**config.mk**
```make
export PLATFORM = ihp-sg13g2
export DESIGN_NAME = arith_sequencer_flat
export DESIGN_NICKNAME = d
export VERILOG_FILES = /design/src/rtl/arith_sequencer_if.sv /design/src/rtl/arith_sequencer.sv /design/src/flat_wrapper.sv
export SDC_FILE = /design/constraint.sdc
export NUM_CORES = 1
export LEC_CHECK = 0
export BUFFER_PORTS_ARGS = -buffer_cell sg13g2_buf_2
export CAP_MARGIN = 10
export CORE_ASPECT_RATIO = 2
export CORE_UTILIZATION = 61
export CTS_CLUSTER_SIZE = 4
export DETAILED_ROUTE_END_ITERATION = 8
export GPL_TIMING_DRIVEN = 0
export HOLD_SLACK_MARGIN = 0.12
export PLACE_DENSITY_LB_ADDON = 0.1
export SYNTH_ARGS = -nofsm -noshare
export SYNTH_HDL_FRONTEND = slang
export SYNTH_SLANG_ARGS = --single-unit
export TNS_END_PERCENT = 50
```
**constraint.sdc**
```tcl
create_clock -name clk -period 1.8 [get_ports clk]
set_input_delay 0.36 -clock clk [delete_from_list [all_inputs] [get_ports clk]]
set_output_delay 0.36 -clock clk [all_outputs]
set_load 0.02 [all_outputs]
```
**src/rtl/arith_sequencer_if.sv**
```systemverilog
// Request/response bundle between the calculator front end and arith_sequencer.
// The master issues operations; the slave (the sequencer) returns results and datapath config.
interface arith_sequencer_if #(
   parameter int unsigned WIDTH = 8
);
   logic             start;
   logic [2:0]       op;
   logic [WIDTH-1:0] a;
   logic [WIDTH-1:0] b;
   logic             busy;
   logic             done;
   logic [WIDTH-1:0] result;
   logic [WIDTH-1:0] result_hi;
   logic             overflow;
   logic             div_by_zero;
   logic             add_sub;
   logic             left_right;
   logic             logic_arith;

   modport master (
      output start, op, a, b,
      input  busy, done, result, result_hi, overflow, div_by_zero,
      input  add_sub, left_right, logic_arith
   );

   modport slave (
      input  start, op, a, b,
      output busy, done, result, result_hi, overflow, div_by_zero,
      output add_sub, left_right, logic_arith
   );
endinterface

```
**src/rtl/arith_sequencer.sv**
```systemverilog
// Multi-cycle arithmetic sequencer: add/sub, shift-add multiply, restoring divide and
// bit-serial shifts, with registered results and a one-cycle done pulse.
module arith_sequencer #(
   parameter int unsigned WIDTH = 8
) (
   input logic               clk,
   input logic               rst_n,
   arith_sequencer_if.slave  bus
);
   localparam int unsigned ShW  = $clog2(WIDTH);
   localparam int unsigned CntW = ShW + 1;
   localparam int unsigned Msb  = WIDTH - 1;

   localparam logic [2:0] OpAdd = 3'b000;
   localparam logic [2:0] OpSub = 3'b001;
   localparam logic [2:0] OpMul = 3'b010;
   localparam logic [2:0] OpDiv = 3'b011;
   localparam logic [2:0] OpLsl = 3'b100;
   localparam logic [2:0] OpLsr = 3'b101;
   localparam logic [2:0] OpAsl = 3'b110;
   localparam logic [2:0] OpAsr = 3'b111;

   typedef enum logic [1:0] {StIdle, StExec, StDone} state_e;

   state_e            state_q;
   logic [2:0]        op_q;
   logic [WIDTH-1:0]  a_q, b_q;
   logic [CntW-1:0]   cnt_q;
   // hi: MUL high partial product / DIV remainder; lo: MUL multiplier, DIV quotient, shift value
   logic [WIDTH-1:0]  hi_q, lo_q, hi_d, lo_d;
   logic              busy_q, done_q, ovf_q, dbz_q;
   logic              add_sub_q, left_right_q, logic_arith_q;
   logic [WIDTH-1:0]  res_q, res_hi_q;

   logic [WIDTH-1:0]  res_d, res_hi_d, sum, diff;
   logic              ovf_d, dbz_d;
   logic [WIDTH:0]    mul_sum, div_shift;

   function automatic logic [CntW-1:0] n_cycles(input logic [2:0] o, input logic [ShW-1:0] sh);
      if (o == OpMul || o == OpDiv) return CntW'(WIDTH);
      if (o[2] && sh != '0) return CntW'(sh);
      return CntW'(1);
   endfunction

   always_comb begin
      hi_d      = hi_q;
      lo_d      = lo_q;
      mul_sum   = '0;
      div_shift = '0;
      sum       = a_q + b_q;
      diff      = a_q - b_q;
      res_d     = '0;
      res_hi_d  = '0;
      ovf_d     = 1'b0;
      dbz_d     = 1'b0;
      case (op_q)
         OpAdd: begin
            res_d = sum;
            ovf_d = (a_q[Msb] == b_q[Msb]) && (sum[Msb] != a_q[Msb]);
         end
         OpSub: begin
            res_d = diff;
            ovf_d = (a_q[Msb] != b_q[Msb]) && (diff[Msb] != a_q[Msb]);
         end
         OpMul: begin
            mul_sum      = {1'b0, hi_q} + (lo_q[0] ? {1'b0, a_q} : '0);
            {hi_d, lo_d} = {mul_sum, lo_q[WIDTH-1:1]};
            res_d        = lo_d;
            res_hi_d     = hi_d;
            ovf_d        = |hi_d;
         end
         OpDiv: begin
            // b=0 always "fits", so the quotient fills with ones and a shifts into the remainder
            div_shift = {hi_q, lo_q[WIDTH-1]};
            if (div_shift >= {1'b0, b_q}) begin
               hi_d = WIDTH'(div_shift - {1'b0, b_q});
               lo_d = {lo_q[WIDTH-2:0], 1'b1};
            end else begin
               hi_d = div_shift[WIDTH-1:0];
               lo_d = {lo_q[WIDTH-2:0], 1'b0};
            end
            res_d    = lo_d;
            res_hi_d = hi_d;
            dbz_d    = (b_q == '0);
         end
         default: begin
            if (b_q[ShW-1:0] != '0) begin
               unique case (op_q)
                  OpLsr:   lo_d = lo_q >> 1;
                  OpAsr:   lo_d = {lo_q[Msb], lo_q[WIDTH-1:1]};
                  default: lo_d = lo_q << 1;
               endcase
            end
            res_d = lo_d;
         end
      endcase
   end

   always_ff @(posedge clk or negedge rst_n) begin
      if (!rst_n) begin
         state_q       <= StIdle;
         op_q          <= '0;
         a_q           <= '0;
         b_q           <= '0;
         cnt_q         <= '0;
         hi_q          <= '0;
         lo_q          <= '0;
         busy_q        <= 1'b0;
         done_q        <= 1'b0;
         res_q         <= '0;
         res_hi_q      <= '0;
         ovf_q         <= 1'b0;
         dbz_q         <= 1'b0;
         add_sub_q     <= 1'b0;
         left_right_q  <= 1'b0;
         logic_arith_q <= 1'b0;
      end else begin
         unique case (state_q)
            StIdle, StDone: begin
               done_q <= 1'b0;
               if (bus.start) begin
                  state_q       <= StExec;
                  busy_q        <= 1'b1;
                  op_q          <= bus.op;
                  a_q           <= bus.a;
                  b_q           <= bus.b;
                  cnt_q         <= n_cycles(bus.op, bus.b[ShW-1:0]);
                  hi_q          <= '0;
                  lo_q          <= (bus.op == OpMul) ? bus.b : bus.a;
                  add_sub_q     <= (bus.op == OpSub);
                  left_right_q  <= (bus.op == OpLsr) || (bus.op == OpAsr);
                  logic_arith_q <= (bus.op == OpAsl) || (bus.op == OpAsr);
               end else begin
                  state_q <= StIdle;
               end
            end
            StExec: begin
               hi_q  <= hi_d;
               lo_q  <= lo_d;
               cnt_q <= cnt_q - CntW'(1);
               if (cnt_q == CntW'(1)) begin
                  state_q  <= StDone;
                  busy_q   <= 1'b0;
                  done_q   <= 1'b1;
                  res_q    <= res_d;
                  res_hi_q <= res_hi_d;
                  ovf_q    <= ovf_d;
                  dbz_q    <= dbz_d;
               end
            end
            default: state_q <= StIdle;
         endcase
      end
   end

   assign bus.busy        = busy_q;
   assign bus.done        = done_q;
   assign bus.result      = res_q;
   assign bus.result_hi   = res_hi_q;
   assign bus.overflow    = ovf_q;
   assign bus.div_by_zero = dbz_q;
   assign bus.add_sub     = add_sub_q;
   assign bus.left_right  = left_right_q;
   assign bus.logic_arith = logic_arith_q;
endmodule

```
**src/flat_wrapper.sv**
```systemverilog
// flat-port wrapper written by rule: the top's interface ports become plain ports
module arith_sequencer_flat 
#(
   parameter int unsigned WIDTH = 8
)
  (clk, rst_n, bus_start, bus_op, bus_a, bus_b, bus_busy, bus_done, bus_result, bus_result_hi, bus_overflow, bus_div_by_zero, bus_add_sub, bus_left_right, bus_logic_arith);
  arith_sequencer_if #(.WIDTH(WIDTH)) bus_i ();
  input logic clk;
  input logic rst_n;
  input wire logic [$bits(bus_i.start)-1:0] bus_start;
  input wire logic [$bits(bus_i.op)-1:0] bus_op;
  input wire logic [$bits(bus_i.a)-1:0] bus_a;
  input wire logic [$bits(bus_i.b)-1:0] bus_b;
  output wire logic [$bits(bus_i.busy)-1:0] bus_busy;
  output wire logic [$bits(bus_i.done)-1:0] bus_done;
  output wire logic [$bits(bus_i.result)-1:0] bus_result;
  output wire logic [$bits(bus_i.result_hi)-1:0] bus_result_hi;
  output wire logic [$bits(bus_i.overflow)-1:0] bus_overflow;
  output wire logic [$bits(bus_i.div_by_zero)-1:0] bus_div_by_zero;
  output wire logic [$bits(bus_i.add_sub)-1:0] bus_add_sub;
  output wire logic [$bits(bus_i.left_right)-1:0] bus_left_right;
  output wire logic [$bits(bus_i.logic_arith)-1:0] bus_logic_arith;
  assign bus_i.start = bus_start;
  assign bus_i.op = bus_op;
  assign bus_i.a = bus_a;
  assign bus_i.b = bus_b;
  assign bus_busy = bus_i.busy;
  assign bus_done = bus_i.done;
  assign bus_result = bus_i.result;
  assign bus_result_hi = bus_i.result_hi;
  assign bus_overflow = bus_i.overflow;
  assign bus_div_by_zero = bus_i.div_by_zero;
  assign bus_add_sub = bus_i.add_sub;
  assign bus_left_right = bus_i.left_right;
  assign bus_logic_arith = bus_i.logic_arith;
  arith_sequencer #(.WIDTH(WIDTH)) u_core (.clk(clk), .rst_n(rst_n), .bus(bus_i));
endmodule
```
==> results.cfg, run 1 <==
[pwr]
leakagePower_nw = 297.3
intPower_mw = 6.639
peakVddDrop_v = 0.01579
sequentialPowerShare_pct = 28.3
clkPwrFrac_pct = 17.0
netSwitchingFraction_pct = 39.11
combPwrFrac_pct = 54.7
power.switching_mw = 4.264
power.density_nw_per_um2 = 981.0

[cells_and_area]
final_cell_count_no_fill = 810
register_area_um2 = 3144
fin_nets = 834
area_growth_pct = 22.67
multi_input_area_um2 = 5211
fin_area_um2 = 11110
layout-drive-gt1-share_pct = 15.31
antennaDiodeCount = 0
fillers = 656

[hold_path]
holdPathStages = 3
hold_path.class = primary input to flip-flop

[cts]
cts_made_buffers = 17
htreeDepth = 4
clkSlewWorstSetupHoldPaths_ns = 0.03
tritoncts = built
root_buffer = buf_8
insertion_delay_ns = 0.30
cts_buffer_depth = 2
clock_sinks = 64

[worst_setup_path]
crit_arrival_ns = 1.98
critPathLaunchType = flip-flop
rr_worst_depth = 13
cp-end-kind = flip-flop
crit_type = flip-flop to flip-flop
crit_required_ns = 1.97
cp_max_fo = 8

[floorplanning]
start_util_pct = 62.33
ios = 45
rows = 45
die-area_um2 = 25120
fp.dieW_um = 121.2
die_h_um = 207.3
core_um2 = 14530
taps = 0

[synthesis]
syn_avg_cell_area_um2 = 13.66
ys_ff_latch = 64
synth_common_cells = 93 x o21ai_1, 80 x nand2_1, 64 x dfrbpq_1
syn_inst = 663
synth_area_leaders = dfrbpq_1 35%, o21ai_1 9.3%, mux2_1 6.6%, nand2_1 6.4%, a21oi_1 5.2%
syn_area_um2 = 9059
ys_seq_area_share_pct = 34.61
ys_warn_count = 1
yosysUniqueCellTypes = 32
synth.most_common_cell = o21ai_1
yosys_most_used_dff = dfrbpq_1
netlist.area_leader.share_pct = 34.61
synth_area_leader_cell = dfrbpq_1
syn-num-nets = 685

[timing]
setup_ws_ns = -0.005890
drv_fanout = 1
period_share_pct = 100.3
setup_violations = 2
max_slew.worst_pin.slew_ns = 0.5593
clock_skew_ns = 0.01370
finalHoldViolCount = 0
fin_crit_ns = 1.806
relSlewSlack_pct = 77.70
max_clock_freq_mhz = 553.7
finalMaxSlewViolations = 0
rsz0062_at_grt = yes

[placed_design]
place_inst = 758
placed_cell_area_um2 = 9829
port_buffers = 44
dpl.hpwl_mm = 19.11
pre_cts_slack_ns = -0.2686
globalplace.congestion = 0.5074

[run]
maxCapViolCount = 0

[route]
routedWlPerCell_um = 30.35
drt_first_pass_iters = 5
dr_wl_metal3_mm = 8.109
metal2Wirelength_mm = 11.70
vias = 5734
first_iter_violations = 611
drt-total-wl_mm = 24.58
dr_wl_metal4_mm = 4.740
drcViolationCount = 0
ant_nets = 0
vias_per_cell = 7.079

[outcome]
failed_checks = fanout limit, setup timing
status = finished with violations

[global_route]
grt.total_usage_pct = 13.52
overflow = 0
grt_max_degree = 17
antenna_found_initial = 0
grt_first_pass_wirelength_mm = 36.07
grt_pass1_vias = 5036
## area by class of cell
class / count / area share, %
multi-input combinational: 508 / 46.89
sequential: 64 / 28.29
buffer: 56 / 5.241
inverter: 31 / 1.616
timing repair buffer: 134 / 11.22
clock buffer: 17 / 6.743
## cells in the final DEF, fill, tap and decap left out, drive strengths merged, types with 4 or more instances in the layout
master	Yosys	layout
nand3	24	24
nor4	5	5
mux2	35	35
o21ai	93	93
nor2b	13	13
nand4	6	6
xor2	14	14
nor3	14	14
and3	4	4
nand2b	15	15
dfrbpq	64	64
a221oi	13	13
nor2	54	54
inv	31	31
and2	16	16
a21oi	52	52
xnor2	22	22
or3	6	6
nand2	80	80
a21o	15	15
buf	60	207
a22oi	19	19
## logic make-up after synthesis
kind of cell | Yosys count | share of synthesized area (%)
AOI/OAI and AO/OA | 192 | 20.98
xor gates and xnor gates | 36 | 5.769
buffers and inverters | 91 | 8.673
DFF | 64 | 34.61
muxes | 35 | 7.050
and+or+nand+nor | 245 | 22.91
## state kept, by name, indices dropped and copies added, names as in the netlist
register                count
u_core.bus.div_by_zero      1
u_core.op_q                 3
u_core.bus.logic_arith      1
u_core.bus.result           8
u_core.state_q              2
u_core.bus.result_hi        8
u_core.bus.busy             1
u_core.bus.left_right       1
u_core.bus.done             1
u_core.bus.add_sub          1
u_core.cnt_q                4
u_core.hi_q                 8
u_core.lo_q                 8
u_core.a_q                  8
u_core.bus.overflow         1
u_core.b_q                  8
## metrics by stage
stage,power (mW),hold WS (ns),utilization [%],TNS (ns)
3_3_place_gp,7.966,0.2732,65.08,-0.1233
6_report,10.90,0.2415,76.47,-0.006941
5_1_grt,11.46,0.2296,76.47,-0.7827
3_5_place_dp,8.311,0.2752,67.63,-3.145
4_1_cts,10.45,0.2292,74.29,-0.002241
2_1_floorplan,6.699,0.3109,-,0
## final timing paths
path / from / to / slack, ns
min reg2reg: u_core.bus.result_hi[4] / u_core.bus.result_hi[4] / 0.28
max reg2reg: u_core.hi_q[3] / u_core.bus.overflow / -0.006
min: bus_b[5] / u_core.b_q[5] / 0.24
max in group asynchronous: rst_n / u_core.bus.busy / 0.64
min in group asynchronous: rst_n / u_core.hi_q[2] / 0.59
max: u_core.hi_q[3] / u_core.bus.overflow / -0.006
## power groups by stage
| stage | logic (mW) | clock network, mW | registers [mW] |
|---|---|---|---|
| floorplan | 3.58 | 0 | 3.12 |
| global placement | 4.92 | 0 | 3.04 |
| detailed placement | 5.25 | 0 | 3.06 |
| CTS | 5.54 | 1.86 | 3.05 |
| global route | 6.41 | 1.91 | 3.13 |
| finish | 5.97 | 1.85 | 3.09 |
## repair_timing
| item | 4_1_cts | 5_1_grt |
|---|---|---|
| resized for setup | 24 | 31 |
| setup buffers | 16 | 23 |
| hold buffers | 0 | 0 |
| pin swaps | 19 | 35 |
| setup endpoints to repair | 29 | 20 |
## per-layer routing
metal / share of wire, % / track usage [%]
Metal5: 0.13 / 0
Metal4: 19 / 5.745
Metal3: 33 / 15.07
Metal2: 48 / 36.03
## worst max-delay path, stage by stage, from the launching register on
cell and delay (ns):
dfrbpq_1 0.18, buf_8 0.08, buf_8 0.08, a21o_1 0.10
a221oi_1 0.19, buf_2 0.14, or3_1 0.11, buf_2 0.09
a21o_1 0.10, nand3_1 0.11, xnor2_1 0.24, nand2_1 0.10
o21ai_1 0.10, a22oi_1 0.06
Note: power is estimated with default switching activity, not from simulation.
==> run 2, diff against run 1 <==
- CORE_MARGIN: default -> 20
- PLACE_DENSITY: default -> 0.82
- PLACE_DENSITY_LB_ADDON: 0.1 -> default
==> results.cfg, run 2 (synthesis results as in run 1) <==
[outcome]
status = finished with violations
failed_checks = fanout limit, setup timing

[floorplanning]
ios = 45
rows = 44
taps = 0
die-area_um2 = 26790
die_h_um = 212.3
start_util_pct = 63.40
core_um2 = 14290
fp.dieW_um = 126.2

[timing]
fin_crit_ns = 1.859
drv_fanout = 1
finalHoldViolCount = 0
setup_violations = 3
whs_ns = 0.2320
finalMaxSlewViolations = 0
max_slew.worst_pin.slew_ns = 0.5560
rsz0062_at_grt = yes
clock_skew_ns = 0.01539
period_share_pct = 103.3
setup_ws_ns = -0.05864
max_clock_freq_mhz = 538.0
relSlewSlack_pct = 77.83

[cts]
tritoncts = built
root_buffer = buf_8
htreeDepth = 4
cts_made_buffers = 17
cts_buffer_depth = 2
clkSlewWorstSetupHoldPaths_ns = 0.03
clock_sinks = 64
insertion_delay_ns = 0.30

[pwr]
combPwrFrac_pct = 54.4
peakVddDrop_v = 0.01537
power.density_nw_per_um2 = 982.9
clkPwrFrac_pct = 17.1
sequentialPowerShare_pct = 28.5
netSwitchingFraction_pct = 39.25
intPower_mw = 6.552
leakagePower_nw = 294.5
power.switching_mw = 4.233

[route]
ant_nets = 0
first_iter_violations = 565
drt-total-wl_mm = 24.86
routedWlPerCell_um = 31.27
drcViolationCount = 0
vias_per_cell = 7.211
drt_first_pass_iters = 5
vias = 5733

[placed_design]
placed_cell_area_um2 = 9821
dpl.hpwl_mm = 19.08
globalplace.congestion = 0.5139
port_buffers = 44

[global_route]
grt_first_pass_wirelength_mm = 36.94
grt.total_usage_pct = 12.81
antenna_found_initial = 0
grt_max_degree = 17
grt_pass1_vias = 5225
overflow = 0

[worst_setup_path]
crit_type = flip-flop to flip-flop
r2r-start = u_core.a_q[0]
crit_required_ns = 1.96
critPathLaunchType = flip-flop
setup.worst_path.start = u_core.a_q[0]
crit_arrival_ns = 2.02
cp-end-kind = flip-flop
cp_max_fo = 8

[cells_and_area]
final_common_cell = o21ai_1
fillers = 602
layout-drive-gt1-share_pct = 15.47
fin_nets = 819
fin_area_um2 = 10970
area_growth_pct = 21.11
antennaDiodeCount = 0
layout_common_cells = 93 x o21ai_1, 90 x buf_1, 78 x nand2_1, 61 x dfrbpq_1, 55 x buf_2

[hold_path]
hold_path.class = primary input to flip-flop
hp-start = bus_b[5]

[run]
maxCapViolCount = 0
-- run 2: cell type report --
| type | count | area (µm²) | area share [%] |
|---|---|---|---|
| Buffer | 57 | 607.8 | 5.540 |
| Multi-Input combinational cell | 508 | 5216 | 47.54 |
| Timing Repair Buffer | 118 | 1080 | 9.840 |
| Clock buffer | 17 | 749.3 | 6.830 |
| Inverter | 31 | 177.8 | 1.621 |
| Sequential cell | 64 | 3141 | 28.63 |
-- run 2: worst max-delay path: stages, from the launching register on --
cell      delay, ns
dfrbpq_1       0.19
buf_2          0.11
buf_8          0.09
and3_1         0.14
a221oi_1       0.05
buf_2          0.11
or3_1          0.17
a221oi_1       0.16
or3_1          0.19
nor2_2         0.08
nand3b_1       0.15
mux2_1         0.18
o21ai_1        0.11
-- run 2: final timing paths --
check / endpoint / slack [ns] / cells past startpoint
hold reg to reg: u_core.bus.result[5] / 0.29 / 2
max in group asynchronous: u_core.bus.result[1] / 0.85 / 4
min in group asynchronous: u_core.lo_q[5] / 0.38 / 2
setup reg to reg: u_core.bus.result_hi[6] / -0.06 / 12
setup / recovery: u_core.bus.result_hi[6] / -0.06 / 12
hold / removal: u_core.b_q[5] / 0.23 / 3
-- run 2: power groups by stage --
stage | combinational (mW) | clock (mW) | sequential [mW]
after floorplan | 3.58 | 0 | 3.12
after global placement | 4.88 | 0 | 3.03
after detailed placement | 5.24 | 0 | 3.06
after CTS | 5.52 | 1.86 | 3.04
after global routing | 6.31 | 1.92 | 3.10
final | 5.87 | 1.85 | 3.07
-- run 2: per-layer routing --
| layer | wire, µm | track usage [%] | vias to the layer above |
|---|---|---|---|
| Metal1 | - | - | 2611 |
| Metal2 | 11450 | 34.51 | 2588 |
| Metal3 | 8340 | 14.47 | 528 |
| Metal4 | 5046 | 5.485 | 6 |
| Metal5 | 22 | 0 | - |
-- run 2: through the flow --
| stage | utilization [%] | setup TNS [ns] | worst slack, ns | power (mW) | std cells |
|---|---|---|---|---|---|
| 6_report | 76.78 | -0.09155 | -0.05864 | 10.78 | 795 |
| 4_1_cts | 75.48 | 0 | 0.0004086 | 10.43 | 790 |
| 3_3_place_gp | 66.19 | -0.2067 | -0.06621 | 7.919 | 707 |
| 3_5_place_dp | 68.73 | -3.020 | -0.2481 | 8.295 | 757 |
| 5_1_grt | 76.78 | -0.5634 | -0.1446 | 11.33 | 795 |
| 2_1_floorplan | - | 0 | 0.1806 | 6.699 | 663 |
-- run 2: repair_timing --
action / CTS / global route
gates resized for setup: 20 / 29
hold buffers: 0 / 0
setup buffers: 17 / 8
endpoints found under the setup margin: 29 / 20
hold endpoints to repair: 0 / 0
pin swaps: 14 / 19
